File: config.mk
export PLATFORM = asap7
export DESIGN_NAME = ser_stream
export DESIGN_NICKNAME = d
export VERILOG_FILES = /design/src/rtl/ser_stream.sv
export SDC_FILE = /design/constraint.sdc
export NUM_CORES = 1
export LEC_CHECK = 0
export BUFFER_PORTS_ARGS = -buffer_cell BUFx2_ASAP7_75t_R
export CAP_MARGIN = 15
export CORE_AREA = 1 1 14.3 11.9
export CORNER = BC
export CTS_CLUSTER_DIAMETER = 30
export DETAILED_ROUTE_END_ITERATION = 6
export DIE_AREA = 0 0 15.3 12.9
export GPL_ROUTABILITY_DRIVEN = 0
export GPL_TIMING_DRIVEN = 0
export HOLD_SLACK_MARGIN = 3.0
export PLACE_DENSITY = 0.8
export SETUP_SLACK_MARGIN = 15.0
export SYNTH_ARGS = -nofsm -noshare
export SYNTH_HDL_FRONTEND = slang
export SYNTH_SLANG_ARGS = --single-unit
File: constraint.sdc
# times in ps, capacitances in fF
create_clock -name clk_i -period 270 [get_ports clk_i]
set_input_delay 0 -clock clk_i [delete_from_list [all_inputs] [get_ports clk_i]]
set_output_delay 0 -clock clk_i [all_outputs]
set_load 1 [all_outputs]
File: src/rtl/ser_stream.sv
// ser_stream: FIFO-buffered parallel-to-serial converter with per-word length,
// selectable bit order and downstream back-pressure on the serial side.
module ser_stream #(
    parameter int WIDTH   = 16,
    parameter int LEN_W   = $clog2(WIDTH) + 1,
    parameter int DEPTH   = 4,
    parameter int MIN_LEN = 3
) (
    input  logic             clk_i,
    input  logic             arst_n_i,
    input  logic             data_val_i,
    output logic             data_rdy_o,
    input  logic [WIDTH-1:0] data_i,
    input  logic [LEN_W-1:0] data_mod_i,
    input  logic             msb_first_i,
    output logic             ser_data_o,
    output logic             ser_data_val_o,
    output logic             ser_last_o,
    input  logic             ser_rdy_i,
    output logic             drop_o,
    output logic             busy_o
);
    localparam int PTR_W = $clog2(DEPTH);
    localparam int CNT_W = PTR_W + 1;
    localparam int ENT_W = WIDTH + LEN_W + 1;

    typedef enum logic {ST_IDLE, ST_SHIFT} state_t;

    logic [ENT_W-1:0] fifo_mem [DEPTH];
    logic [PTR_W-1:0] wr_ptr_reg;
    logic [PTR_W-1:0] rd_ptr_reg;
    logic [CNT_W-1:0] count_reg;
    state_t           state_reg;
    logic [WIDTH-1:0] shift_reg;
    logic [LEN_W-1:0] bit_cnt_reg;
    logic             msb_reg;
    logic             drop_reg;

    logic             fifo_full;
    logic             fifo_empty;
    logic             accept;
    logic             too_short;
    logic             push;
    logic             pop;
    logic             bit_done;
    logic [LEN_W-1:0] eff_len;
    logic [WIDTH-1:0] head_data;
    logic [LEN_W-1:0] head_len;
    logic             head_msb;
    logic [WIDTH-1:0] shl_next;
    logic [WIDTH-1:0] shr_next;

    assign fifo_full  = (count_reg == CNT_W'(DEPTH));
    assign fifo_empty = (count_reg == '0);
    assign accept     = data_val_i & ~fifo_full;
    assign too_short  = (data_mod_i != '0) && (data_mod_i < LEN_W'(MIN_LEN));
    assign eff_len    = (data_mod_i == '0 || data_mod_i > LEN_W'(WIDTH)) ? LEN_W'(WIDTH) : data_mod_i;
    assign push       = accept & ~too_short;
    assign bit_done   = (state_reg == ST_SHIFT) && ser_rdy_i && (bit_cnt_reg == '0);
    // Pop either to start from idle or to chain the next word without a bubble.
    assign pop        = ~fifo_empty & ((state_reg == ST_IDLE) | bit_done);

    assign {head_data, head_len, head_msb} = fifo_mem[rd_ptr_reg];

    assign shl_next[0]       = 1'b0;
    assign shr_next[WIDTH-1] = 1'b0;
    generate
        for (genvar gi = 1; gi < WIDTH; gi++) begin : g_shift
            assign shl_next[gi]   = shift_reg[gi-1];
            assign shr_next[gi-1] = shift_reg[gi];
        end
    endgenerate

    always_ff @(posedge clk_i) begin
        if (push) begin
            fifo_mem[wr_ptr_reg] <= {data_i, eff_len, msb_first_i};
        end
    end

    always_ff @(posedge clk_i or negedge arst_n_i) begin
        if (!arst_n_i) begin
            wr_ptr_reg  <= '0;
            rd_ptr_reg  <= '0;
            count_reg   <= '0;
            state_reg   <= ST_IDLE;
            shift_reg   <= '0;
            bit_cnt_reg <= '0;
            msb_reg     <= 1'b0;
            drop_reg    <= 1'b0;
        end else begin
            drop_reg <= accept & too_short;
            if (push) wr_ptr_reg <= wr_ptr_reg + PTR_W'(1);
            if (pop)  rd_ptr_reg <= rd_ptr_reg + PTR_W'(1);
            if (push & ~pop)      count_reg <= count_reg + CNT_W'(1);
            else if (pop & ~push) count_reg <= count_reg - CNT_W'(1);

            case (state_reg)
                ST_IDLE: begin
                    if (pop) begin
                        state_reg   <= ST_SHIFT;
                        shift_reg   <= head_data;
                        bit_cnt_reg <= head_len - LEN_W'(1);
                        msb_reg     <= head_msb;
                    end
                end
                ST_SHIFT: begin
                    if (ser_rdy_i) begin
                        if (bit_cnt_reg == '0) begin
                            if (pop) begin
                                shift_reg   <= head_data;
                                bit_cnt_reg <= head_len - LEN_W'(1);
                                msb_reg     <= head_msb;
                            end else begin
                                state_reg <= ST_IDLE;
                            end
                        end else begin
                            shift_reg   <= msb_reg ? shl_next : shr_next;
                            bit_cnt_reg <= bit_cnt_reg - LEN_W'(1);
                        end
                    end
                end
                default: state_reg <= ST_IDLE;
            endcase
        end
    end

    assign data_rdy_o     = ~fifo_full;
    assign ser_data_val_o = (state_reg == ST_SHIFT);
    assign ser_data_o     = ser_data_val_o & (msb_reg ? shift_reg[WIDTH-1] : shift_reg[0]);
    assign ser_last_o     = ser_data_val_o & (bit_cnt_reg == '0);
    assign drop_o         = drop_reg;
    assign busy_o         = ~fifo_empty | ser_data_val_o;

endmodule

After elaboration in Yosys (flattened, before gate mapping)
Memory sizes are Yosys's and may differ from the RTL's.
Index checks and enable logic that the tools add are counted.
{ "op_classes": {"add_sub_neg": 6, "mul": 0, "n_div": 0, "magnitude_cmp": 2, "n_eq_ne": 3, "shifts": 0, "muxes": 23, "bitwise": 16, "n_reduce_logical": 10} }
{ "ops": {"columns": ["cell", "count"], "rows": [
  ["$mux W16", 4],
  ["$pmux W16 S2", 1],
  ["$mux W5", 4],
  ["$logic_not A5 Y1", 2],
  ["$pmux W5 S2", 1],
  ["$sub A5 B1 Y5 const B", 2],
  ["$mux W1", 9],
  ["$and A1 B1 Y1", 8],
  ["$mux W3", 2],
  ["$not A1 Y1", 6],
  ["$gt A5 B5 Y1 const B", 1],
  ["$lt A5 B2 Y1 const B", 1],
  ["$reduce_bool A5 Y1", 1],
  ["$add A2 B1 Y2 const B", 2],
  ["$pmux W1 S2", 2],
  ["$add A3 B1 Y3 const B", 1],
  ["$eq A3 B3 Y1 const B", 1],
  ["$logic_and A1 B1 Y1", 3],
  ["$logic_not A3 Y1", 1],
  ["$sub A3 B1 Y3 const B", 1],
  ["$ne A2 B1 Y1 const B", 1],
  ["$ne A2 B2 Y1 const B", 1],
  ["$or A1 B1 Y1", 2],
  ["$reduce_and A2 Y1", 1],
  ["other kinds (2)", 2]
]} }
{ "totals": {"regBits": 31, "latchBits": 0, "ram_bits": 88, "romBits": 0, "input_bits": 26, "output_inout_bits": 6, "wordCells": 69, "mem_count": 1} }
{ "mem_list": {"columns": ["name", "depth", "word_bits", "read_ports", "rd_ports_with_merged_regs", "write_ports", "line", "rtl"], "rows": [
  ["fifo_mem", 4, 22, 1, 0, 1, "29", "logic [ENT_W-1:0] fifo_mem [DEPTH];"]
]} }

Depth between registers and ports, before layout
Gate-level depths: netlist of the first run.
{ "logic_depth": {"depth_word": 8, "depth_mapped": 9, "depth_no_buf": 6} }

Worst setup path before layout of the first run
Ideal clock, no wire load.
{ "synth_path": {"path_kind": "reg2reg", "start": "register bit_cnt_reg[0]", "end": "register shift_reg[0]", "setup_time_ps": 15.1, "t_arrival_ps": 211.2, "t_required_ps": 254.9, "setup_slack_ps": 43.7, "stages_incl_launch_ff": 10, "n_path_buf": 3, "synth_period_minus_slack_ps": 226.3, "path_cell_list": "DFFASRHQNx1 AND4x2 AO21x1 BUFx6f OA211x2 BUFx6f BUFx12f OAI21x1 OA211x2 AOI21x1"} }
{ "synth_via": {"elab_chain_cells": 8} }
{ "synth_rtl": {"columns": ["item", "line", "rtl"], "rows": [
  ["from (decl)", "35", "logic [LEN_W-1:0] bit_cnt_reg;"],
  ["from (signal assigned)", "102", "bit_cnt_reg <= head_len - LEN_W'(1);"],
  ["from (signal assigned)", "111", "bit_cnt_reg <= head_len - LEN_W'(1);"],
  ["from (signal assigned)", "118", "bit_cnt_reg <= bit_cnt_reg - LEN_W'(1);"],
  ["$logic_not A5 Y1 (*)", "59, 108", null],
  ["$logic_and A1 B1 Y1", "59", "assign bit_done = (state_reg == ST_SHIFT) && ser_rdy_i && (bit_cnt_reg == '0);"],
  ["$or A1 B1 Y1", "61", "assign pop = ~fifo_empty & ((state_reg == ST_IDLE) | bit_done);"],
  ["$and A1 B1 Y1", "61", null],
  ["$mux W16", null, null],
  ["$mux W16", "108", "if (bit_cnt_reg == '0) begin"],
  ["$mux W16", "107", "if (ser_rdy_i) begin"],
  ["$pmux W16 S2 (*)", "97", "case (state_reg)"],
  ["to (signal assigned)", "101", "shift_reg <= head_data;"],
  ["to (signal assigned)", "110", "shift_reg <= head_data;"],
  ["to (signal assigned)", "117", "shift_reg <= msb_reg ? shl_next : shr_next;"],
  ["to (decl)", "34", "logic [WIDTH-1:0] shift_reg;"]
]} }
Every way passes the cells marked *; elsewhere a longest branch is shown, timed or not. The select of a mux whose other input is x is not followed.
A chain may end at the register's enable or synchronous reset.

Worst setup path in the final report of the first run
Same ends and word-level chain as after synthesis.

==> results of run 1 <==
[final cells by class]
| cell class | instances | area (um^2) |
|---|---|---|
| inverter | 69 | 3.02 |
| timing repair buffer | 153 | 11.2 |
| clock inverter | 2 | 0.146 |
| fill | 650 | 37.2 |
| tie | 31 | 1.36 |
| clock buffer | 29 | 5.86 |
| multi-input combinational | 412 | 40.7 |
| sequential | 119 | 37.4 |
| tap | 80 | 2.33 |
| buffer | 42 | 3.66 |
[metrics by stage]
| stage | hold slack (ps) | setup WS, ps | utilization (%) | cell area (um^2) | power [mW] |
|---|---|---|---|---|---|
| 2_1_floorplan | -16.9 | 43.7 | - | 86.2 | 3.05 |
| 3_3_place_gp | 12.2 | 28.2 | 63.5 | 90.7 | 3.23 |
| 3_5_place_dp | 12.6 | 27.4 | 63.5 | 90.7 | 3.26 |
| 4_1_cts | 3.23 | 22.8 | 73.7 | 105 | 4.21 |
| 5_1_grt | 3.01 | 17.8 | 74.0 | 106 | 4.36 |
| 6_report | 5.37 | 20.7 | 74.0 | 106 | 4.25 |
[power breakdown]
part / switching (mW) / internal (mW) / total, mW / leakage (nW)
Clock: 0.281 / 0.606 / 0.888 / 5.66
Combinational: 0.862 / 0.996 / 1.86 / 40.1
Sequential: 0.260 / 1.24 / 1.50 / 17.5
[cells in the final DEF (no fill, tap or decap), types with 2 or more instances in the layout]
cell type	instances
AOI21x1	11
OR2x2	3
NOR2x1	74
XNOR2x2	9
AOI22x1	2
TIEHIx1	31
BUFx3	12
OA211x2	49
NAND2x1	51
AND3x1	3
INVx3	2
AND2x2	27
BUFx6f	2
BUFx12	7
DFFHQNx1	88
OR4x1	5
BUFx4f	6
AO32x1	12
DFFASRHQNx1	31
AND4x1	3
NOR3x1	3
OR3x1	18
INVx1	69
AO221x1	2
XOR2x2	4
OAI21x1	14
AO21x1	96
BUFx2	178
BUFx10	16
OA21x2	21
[final timing paths]
kind / slack [ps] / end / cells past startpoint / from
min in group asynchronous: 12 / count_reg[2] / 6 / arst_n_i
min: 5 / fifo_mem[3][17] / 6 / data_i[11]
min reg2reg: 42 / shift_reg[11] / 1 / shift_reg[11]
max in group asynchronous: 229 / shift_reg[6] / 6 / arst_n_i
max reg2reg: 21 / shift_reg[0] / 9 / bit_cnt_reg[0]
max: 21 / shift_reg[0] / 9 / bit_cnt_reg[0]
[critical path, cell delays in order (launching register included)]
cell and delay [ps]:
DFFASRHQNx1 56, AND4x2 37, AO21x1 18, BUFx6f 16, OA211x2 21, BUFx6f 14
BUFx12f 14, OAI21x1 12, OA211x2 29, AOI21x1 10
[routing by layer]
metal | GRT usage, % | share of wire (%) | up-vias
M4 | 4.09 | 11 | 29
M2 | 27.4 | 36 | 3584
M7 | 0 | 0 | -
M6 | 0 | 0 | 0
M3 | 26.4 | 52 | 391
M1 | - | - | 2531
M5 | 2.14 | 1.5 | 0
[synthesized netlist by cell type]
| cell type | count |
|---|---|
| AO21x1 | 96 |
| DFFHQNx1 | 88 |
| NOR2x1 | 74 |
| INVx1 | 69 |
| NAND2x1 | 51 |
| OA211x2 | 49 |
| DFFASRHQNx1 | 31 |
| AND2x2 | 27 |
| BUFx2 | 27 |
| OA21x2 | 21 |
| OR3x1 | 18 |
| OAI21x1 | 14 |
| AO32x1 | 12 |
| AOI21x1 | 11 |
| BUFx3 | 9 |
| XNOR2x2 | 9 |
| OR4x1 | 5 |
| XOR2x2 | 4 |
| AND3x1 | 3 |
| AND4x1 | 3 |
| BUFx4f | 3 |
| NOR3x1 | 3 |
| OR2x2 | 3 |
| AO221x1 | 2 |
| AOI22x1 | 2 |
| BUFx6f | 2 |
| AND2x4 | 1 |
| AND4x2 | 1 |
| BUFx12f | 1 |
| NAND3x1 | 1 |
| OA222x2 | 1 |
| TIEHIx1 | 1 |
| XNOR2x1 | 1 |
[logic make-up after synthesis]
logic type | Yosys count | share of synthesized area, %
buf+inv | 111 | 7.87
xor+xnor | 14 | 2.66
other cells | 1 | 0.0516
compound gates | 208 | 25.1
flops | 119 | 44.1
simple gates | 190 | 20.2
[timing repair]
| action | CTS | global route |
|---|---|---|
| setup endpoints to repair | 0 | 1 |
| endpoints found under the hold margin | 129 | 4 |
| setup buffers | 0 | 3 |
| hold buffers | 117 | 2 |
==> reports/results.ini, run 1 <==
[synth]
synth-seq-area-share_pct = 44.1
synth.avg_cell_area_um2 = 0.132
yosys-top-cells-area = DFFHQNx1 30%, DFFASRHQNx1 14%, AO21x1 9.9%
synth_top_area_share_pct = 30.2
synth.distinct_cells = 33
synth_warnings = 1
synthCells = 643
synth-seq-cells = 119
syn-cell-area_um2 = 84.8
synth_top_area_cell = DFFHQNx1

[die]
core_um2 = 143
num_rows = 40
fp.dieH_um = 12.9
fp.dieW_um = 15.3
io-pin-count = 32
start_util_pct = 59.4
die_area_um2 = 197

[cts]
clk_transition_reported_paths_ps = 11
cts_made_buffers = 17
cts.sinks = 119
post_cts_resized = 0
cts_tree = built
htreeDepth = 4
cts-root-buf = BUFx4
cts_max_path_buffers = 2
clk_latency_ps = 62

[routing]
drt_pass1_iterations = 4
wl_m4_um = 211
drt-initial-drc-count = 194
via_per_inst = 6.97
wl_um = 1940
wl_per_cell_um = 2.07
wl_m2_um = 691
drc = 0
drtAntennaViolNets = 0
dr_wl_m3_um = 1010
vias = 6535

[final_layout]
drive_gt1_share_pct = 39.9
largest_reg_flops = 88
final_cells = 937
area_delta_synth_final_pct = 24.6
n_antenna_cell = 0
nNetsFinal = 871

[worst_hold_path]
hold_class = input port to flip-flop

[status]
status = complete, no violations

[grt]
grt_pass1_wl_um = 3020
track_usage_pct = 12.3
grt_max_degree = 32
grt_pass1_vias = 6089
grt_overflow = 0

[sta]
fin_crit_sh_pct = 92.3
setup_viol = 0
finalHoldViolations = 0
tightest_slew_ps = 106
min_period_ps = 249
fin_skew_ps = 4.31
setup_tns_ps = 0
max_slew_margin_pct = 67.0
final-max-slew-violation-count = 0
max_freq_mhz = 4010
grt_setup_unrepaired = no

[pwr]
leakagePower_nw = 63.2
ir_drop_mv = 13.0
powerDensity_nw_per_um2 = 40200

[placement]
dpl.hpwl_um = 1250
io_buffers = 31
post-place-cells = 784

[critical_path]
crit_path_start_kind = flip-flop
crit_type = flip-flop to flip-flop
cp_max_fo = 10
worstPathArrival_ps = 295
crit_required_ps = 315
endpoint_kind = flip-flop

[flow_run]
maxCapViolCount = 0

Note: power is estimated with default switching activity, not from simulation.
==> run 2: changes to the inputs <==
CTS_CLUSTER_SIZE = 14   (was default)
MAX_ROUTING_LAYER = M5   (was default)
==> run 2 against run 1 <==
Against the previous run: hold slack lost 0.67 ps; global-route usage grew 3.7 points; final cell count shrank 0.64%; critical path depth is the same; non-clock buffer count shrank 6; die area is the same; critical endpoint unchanged; highest routed layer unchanged.
==> reports/results.ini, run 2 (synthesis gave the netlist of run 1 again) <==
[status]
status = complete, no violations

[cts]
clk_latency_ps = 61
cts_tree = built
htreeDepth = 4
postCtsSetupBuffers = 0
cts.sinks = 119
cts_max_path_buffers = 2
cts_hold_buf = 116
cts_made_buffers = 17
clk_transition_reported_paths_ps = 11
cts-root-buf = BUFx4
post_cts_resized = 0

[grt]
grt_pass1_vias = 6090
grt_overflow = 0
grt_pass1_wl_um = 3020
track_usage_pct = 16.1
grt_max_degree = 32

[final_layout]
fillers = 658
nNetsFinal = 865
fin_util_pct = 73.6
drive_gt1_share_pct = 39.5
largest_reg_flops = 88
final_cell_mix = 175 x BUFx2, 96 x AO21x1, 88 x DFFHQNx1, 74 x NOR2x1, 69 x INVx1
final_cells = 931
final_common_cell = BUFx2
area_delta_synth_final_pct = 24.0
n_antenna_cell = 0

[routing]
wl_um = 1930
dr_wl_m3_um = 1000
drt_pass1_iterations = 4
via_per_inst = 7.02
vias = 6538
wl_per_cell_um = 2.08
wl_m2_um = 703
drt-initial-drc-count = 217
wl_m4_um = 197
drc = 0
drtAntennaViolNets = 0

[sta]
max_slew_margin_pct = 66.4
setup_viol = 0
fin_skew_ps = 3.43
min_period_ps = 251
fin_crit_sh_pct = 92.8
final-max-slew-violation-count = 0
grt_setup_unrepaired = no
tightest_slew_ps = 108
max_freq_mhz = 3990
finalHoldViolations = 0
setup_tns_ps = 0

[critical_path]
crit_path_start_kind = flip-flop
critPathTopFamily = compound AO/OA/AOI/OAI gates
cp_max_fo = 10
crit_required_ps = 316
worstPathArrival_ps = 296
endpoint_kind = flip-flop
slowest_delay_ps = 56
crit_type = flip-flop to flip-flop
slowest_stage = DFFASRHQNx1
path_buf_inv = 3
cp_cell_sequence = AND4x2 -> AO21x1 -> BUFx6f -> OA211x2 -> BUFx6f -> BUFx12f -> OAI21x1 -> OA211x2 -> AOI21x1

[placement]
io_buffers = 31
dpl.hpwl_um = 1250
post-place-cells = 784

[pwr]
finalPower_mw = 4.23
ir_drop_mv = 13.0
powerDensity_nw_per_um2 = 40200
leakagePower_nw = 62.9

[flow_run]
maxCapViolCount = 0

[die]
fp.dieW_um = 15.3
start_util_pct = 59.4
die_area_um2 = 197
num_rows = 40
fp.dieH_um = 12.9
io-pin-count = 32
core_um2 = 143

[worst_hold_path]
hold_class = input port to flip-flop

-- run 2: cell count changes in the layout (fill, tap and decap cells not counted), sizes merged --
cell | before | now
BUF | 224 | 218
-- run 2: report_power, final --
| part | internal (mW) | total (mW) | leakage (nW) | switching, mW |
|---|---|---|---|---|
| sequential | 1.24 | 1.50 | 17.5 | 0.262 |
| combinational | 0.982 | 1.84 | 39.8 | 0.857 |
| clock | 0.606 | 0.888 | 5.66 | 0.281 |
| total | 2.83 | 4.23 | 62.9 | 1.40 |
-- run 2: area by class of cell --
type                            count  area (um^2)  area share, %
Tie cell                           31         1.36           1.29
Sequential cell                   119         37.4           35.6
Multi-Input combinational cell    412         40.7           38.7
Buffer                             42         3.66           3.48
Inverter                           69         3.02           2.87
Clock inverter                      2        0.146          0.139
Tap cell                           80         2.33           2.22
Timing Repair Buffer              147         10.7           10.2
Clock buffer                       29         5.86           5.57
-- run 2: layer usage --
layer / up-vias / track usage, % / part of all wire [%]
M7: - / - / 0
M6: 0 / - / 0
M5: 0 / 2.24 / 1.6
M4: 44 / 3.48 / 10
M3: 417 / 26.4 / 52
M2: 3558 / 27.6 / 36
M1: 2519 / - / -
-- run 2: worst paths after layout --
path                            slack (ps)              end            from  cells after the start
min in group asynchronous               11     count_reg[1]        arst_n_i                      6
max in group asynchronous              228     shift_reg[6]        arst_n_i                      6
worst max register to register          19     shift_reg[0]  bit_cnt_reg[0]                      9
worst min-delay path                     5  fifo_mem[1][16]      data_i[10]                      6
worst max-delay path                    19     shift_reg[0]  bit_cnt_reg[0]                      9
worst min register to register          42    shift_reg[11]   shift_reg[11]                      1
-- run 2: worst register-to-register path: cells and delay by family (launching register included) --
kind                   cells  stage delay (ps)
AOI/OAI and AO/OA          5               97
and+or+nand+nor            1               38
DFF                        1               56
buffers and inverters      3               44
-- run 2: per-stage QoR --
stage,area (um^2),setup WS [ps],hold WS (ps)
2_1_floorplan,86.2,43.7,-16.9
3_3_place_gp,90.7,28.2,12.2
3_5_place_dp,90.7,27.3,12.6
4_1_cts,105,23.5,3.19
5_1_grt,105,15.6,3.02
6_report,105,19.5,4.70
==> run 3: changes to the inputs <==
GPL_TIMING_DRIVEN = default   (was 0)
==> run 3 against run 2 <==
Against the previous run: first-iteration DRC count is 25% lower; via count shrank 4.8%; wire length fell by 13%; sequential share of layout area grew 0.48 points; clock power is 7.2% lower; utilization decreased by 0.98 points; register-to-register slack about the same; flip-flop and latch count stayed put.
==> reports/results.ini, run 3 (synthesis gave the netlist of run 1 again) <==
[cts]
clk_transition_reported_paths_ps = 11
cts_tree = built
cts_made_buffers = 17
htreeDepth = 4
clk_latency_ps = 62
postCtsSetupBuffers = 0
cts-root-buf = BUFx4
post_cts_resized = 0
cts_max_path_buffers = 2
cts.sinks = 119

[final_layout]
drive_gt1_share_pct = 38.5
nNetsFinal = 852
multi_input_area_um2 = 40.7
n_antenna_cell = 0
area_delta_synth_final_pct = 22.4
fin_area_um2 = 104
fillers = 635
ff_latch_area_um2 = 37.4
final_cell_mix = 161 x BUFx2, 96 x AO21x1, 88 x DFFHQNx1, 74 x NOR2x1, 69 x INVx1
final_common_cell = BUFx2
largest_reg_flops = 88

[die]
start_util_pct = 59.4
core_um2 = 143
die_area_um2 = 197
io-pin-count = 32
num_rows = 40
fp.dieW_um = 15.3
fp.dieH_um = 12.9

[routing]
vias = 6227
wl_m2_um = 628
top_layer = M5
dr_wl_m3_um = 870
drt-initial-drc-count = 163
wl_m4_um = 142
via_per_inst = 6.78
drtAntennaViolNets = 0
drc = 0
drt_pass1_iterations = 4
wl_um = 1680
wl_per_cell_um = 1.83

[grt]
grt_pass1_wl_um = 2730
grt_pass1_vias = 5893
grt_overflow = 0
track_usage_pct = 14.3
grt_max_degree = 63

[critical_path]
r2r_start = count_reg[1]
rr_worst_depth = 8
endpoint_kind = flip-flop
crit_path_start_kind = flip-flop
r2r-end = fifo_mem[1][16]
cp_max_fo = 19
crit_required_ps = 326
crit_type = flip-flop to flip-flop
worstPathArrival_ps = 306
regToRegSetupSlack_ps = 20

[worst_hold_path]
min_from = data_i[11]
holdPathStages = 6
hold_class = input port to flip-flop
min_to = fifo_mem[0][17]

[sta]
final-max-slew-violation-count = 0
tightest_slew_ps = 123
setup_tns_ps = 0
finalHoldViolations = 0
max_slew_margin_pct = 61.6
fin_crit_sh_pct = 92.6
setup_viol = 0
grt_setup_unrepaired = no
max_freq_mhz = 4000
fin_skew_ps = 3.30
min_period_ps = 250

[pwr]
p_sw_share_pct = 32.8
internal_power_mw = 2.78
powerDensity_nw_per_um2 = 39800
leakagePower_nw = 61.5
ir_drop_mv = 13.2
clkPwrFrac_pct = 19.9
pwr-share-seq_pct = 36.1
netSwitchingPower_mw = 1.36
p_comb_share_pct = 44.0

[placement]
dpl_cell_area_um2 = 88.8
dpl.hpwl_um = 981
io_buffers = 31

[flow_run]
maxCapViolCount = 0

[status]
status = complete, no violations

run 3: cell type report:
type	instances	share of cell area, %
tie	31	1.31
sequential	119	36.0
clock inverter	4	0.281
inverter	69	2.91
multi-input combinational	412	39.2
clock buffer	27	5.08
tap	80	2.25
timing repair buffer	176	12.9
run 3: power by group through the flow:
| stage | registers, mW | logic (mW) | clock network (mW) |
|---|---|---|---|
| after detailed placement | 1.51 | 1.69 | 0 |
| after global routing | 1.51 | 1.89 | 0.851 |
| final | 1.49 | 1.82 | 0.824 |
| after CTS | 1.49 | 1.80 | 0.826 |
| after floorplan | 1.49 | 1.56 | 0 |
| after global placement | 1.50 | 1.67 | 0 |
run 3: critical path, cell delays in order, from the launching register on:
cell	delay [ps]
DFFASRHQNx1	50
AND2x2	26
AO221x1	37
BUFx3	25
OR3x1	22
BUFx3	22
AND2x2	23
AO21x1	16
BUFx2	14
run 3: routing by layer:
layer	vias up	track usage, %
M1	2493	-
M2	3363	24.2
M3	328	23.0
M4	43	3.32
M5	0	2.77
M6	0	-
M7	-	-
run 3: repair_timing:
action / CTS / global route
hold buffers: 127 / 2
endpoints found under the hold margin: 128 / 4
setup endpoints to repair: 0 / 0
run 3: worst max-delay path by stage:
stage / from / slack [ps] / endpoint / cells past startpoint
after global placement: bit_cnt_reg[1] / 36 / shift_reg[6] / 7
after detailed placement: bit_cnt_reg[1] / 32 / shift_reg[11] / 6
after global routing: bit_cnt_reg[1] / 17 / shift_reg[11] / 6
after floorplan: bit_cnt_reg[0] / 44 / shift_reg[0] / 9
after CTS: bit_cnt_reg[1] / 26 / bit_cnt_reg[1] / 7
final: count_reg[1] / 20 / fifo_mem[1][16] / 8
run 3: per-stage QoR:
stage	hold WS (ps)	util, %	instances	power (mW)	setup slack (ps)
after global routing	3.31	72.7	918	4.25	17.5
after floorplan	-16.9	-	673	3.05	43.7
after CTS	3.01	72.6	916	4.12	25.5
final	4.28	72.7	918	4.13	20.1
after global placement	12.2	62.2	758	3.17	35.6
after detailed placement	12.3	62.2	758	3.20	31.9
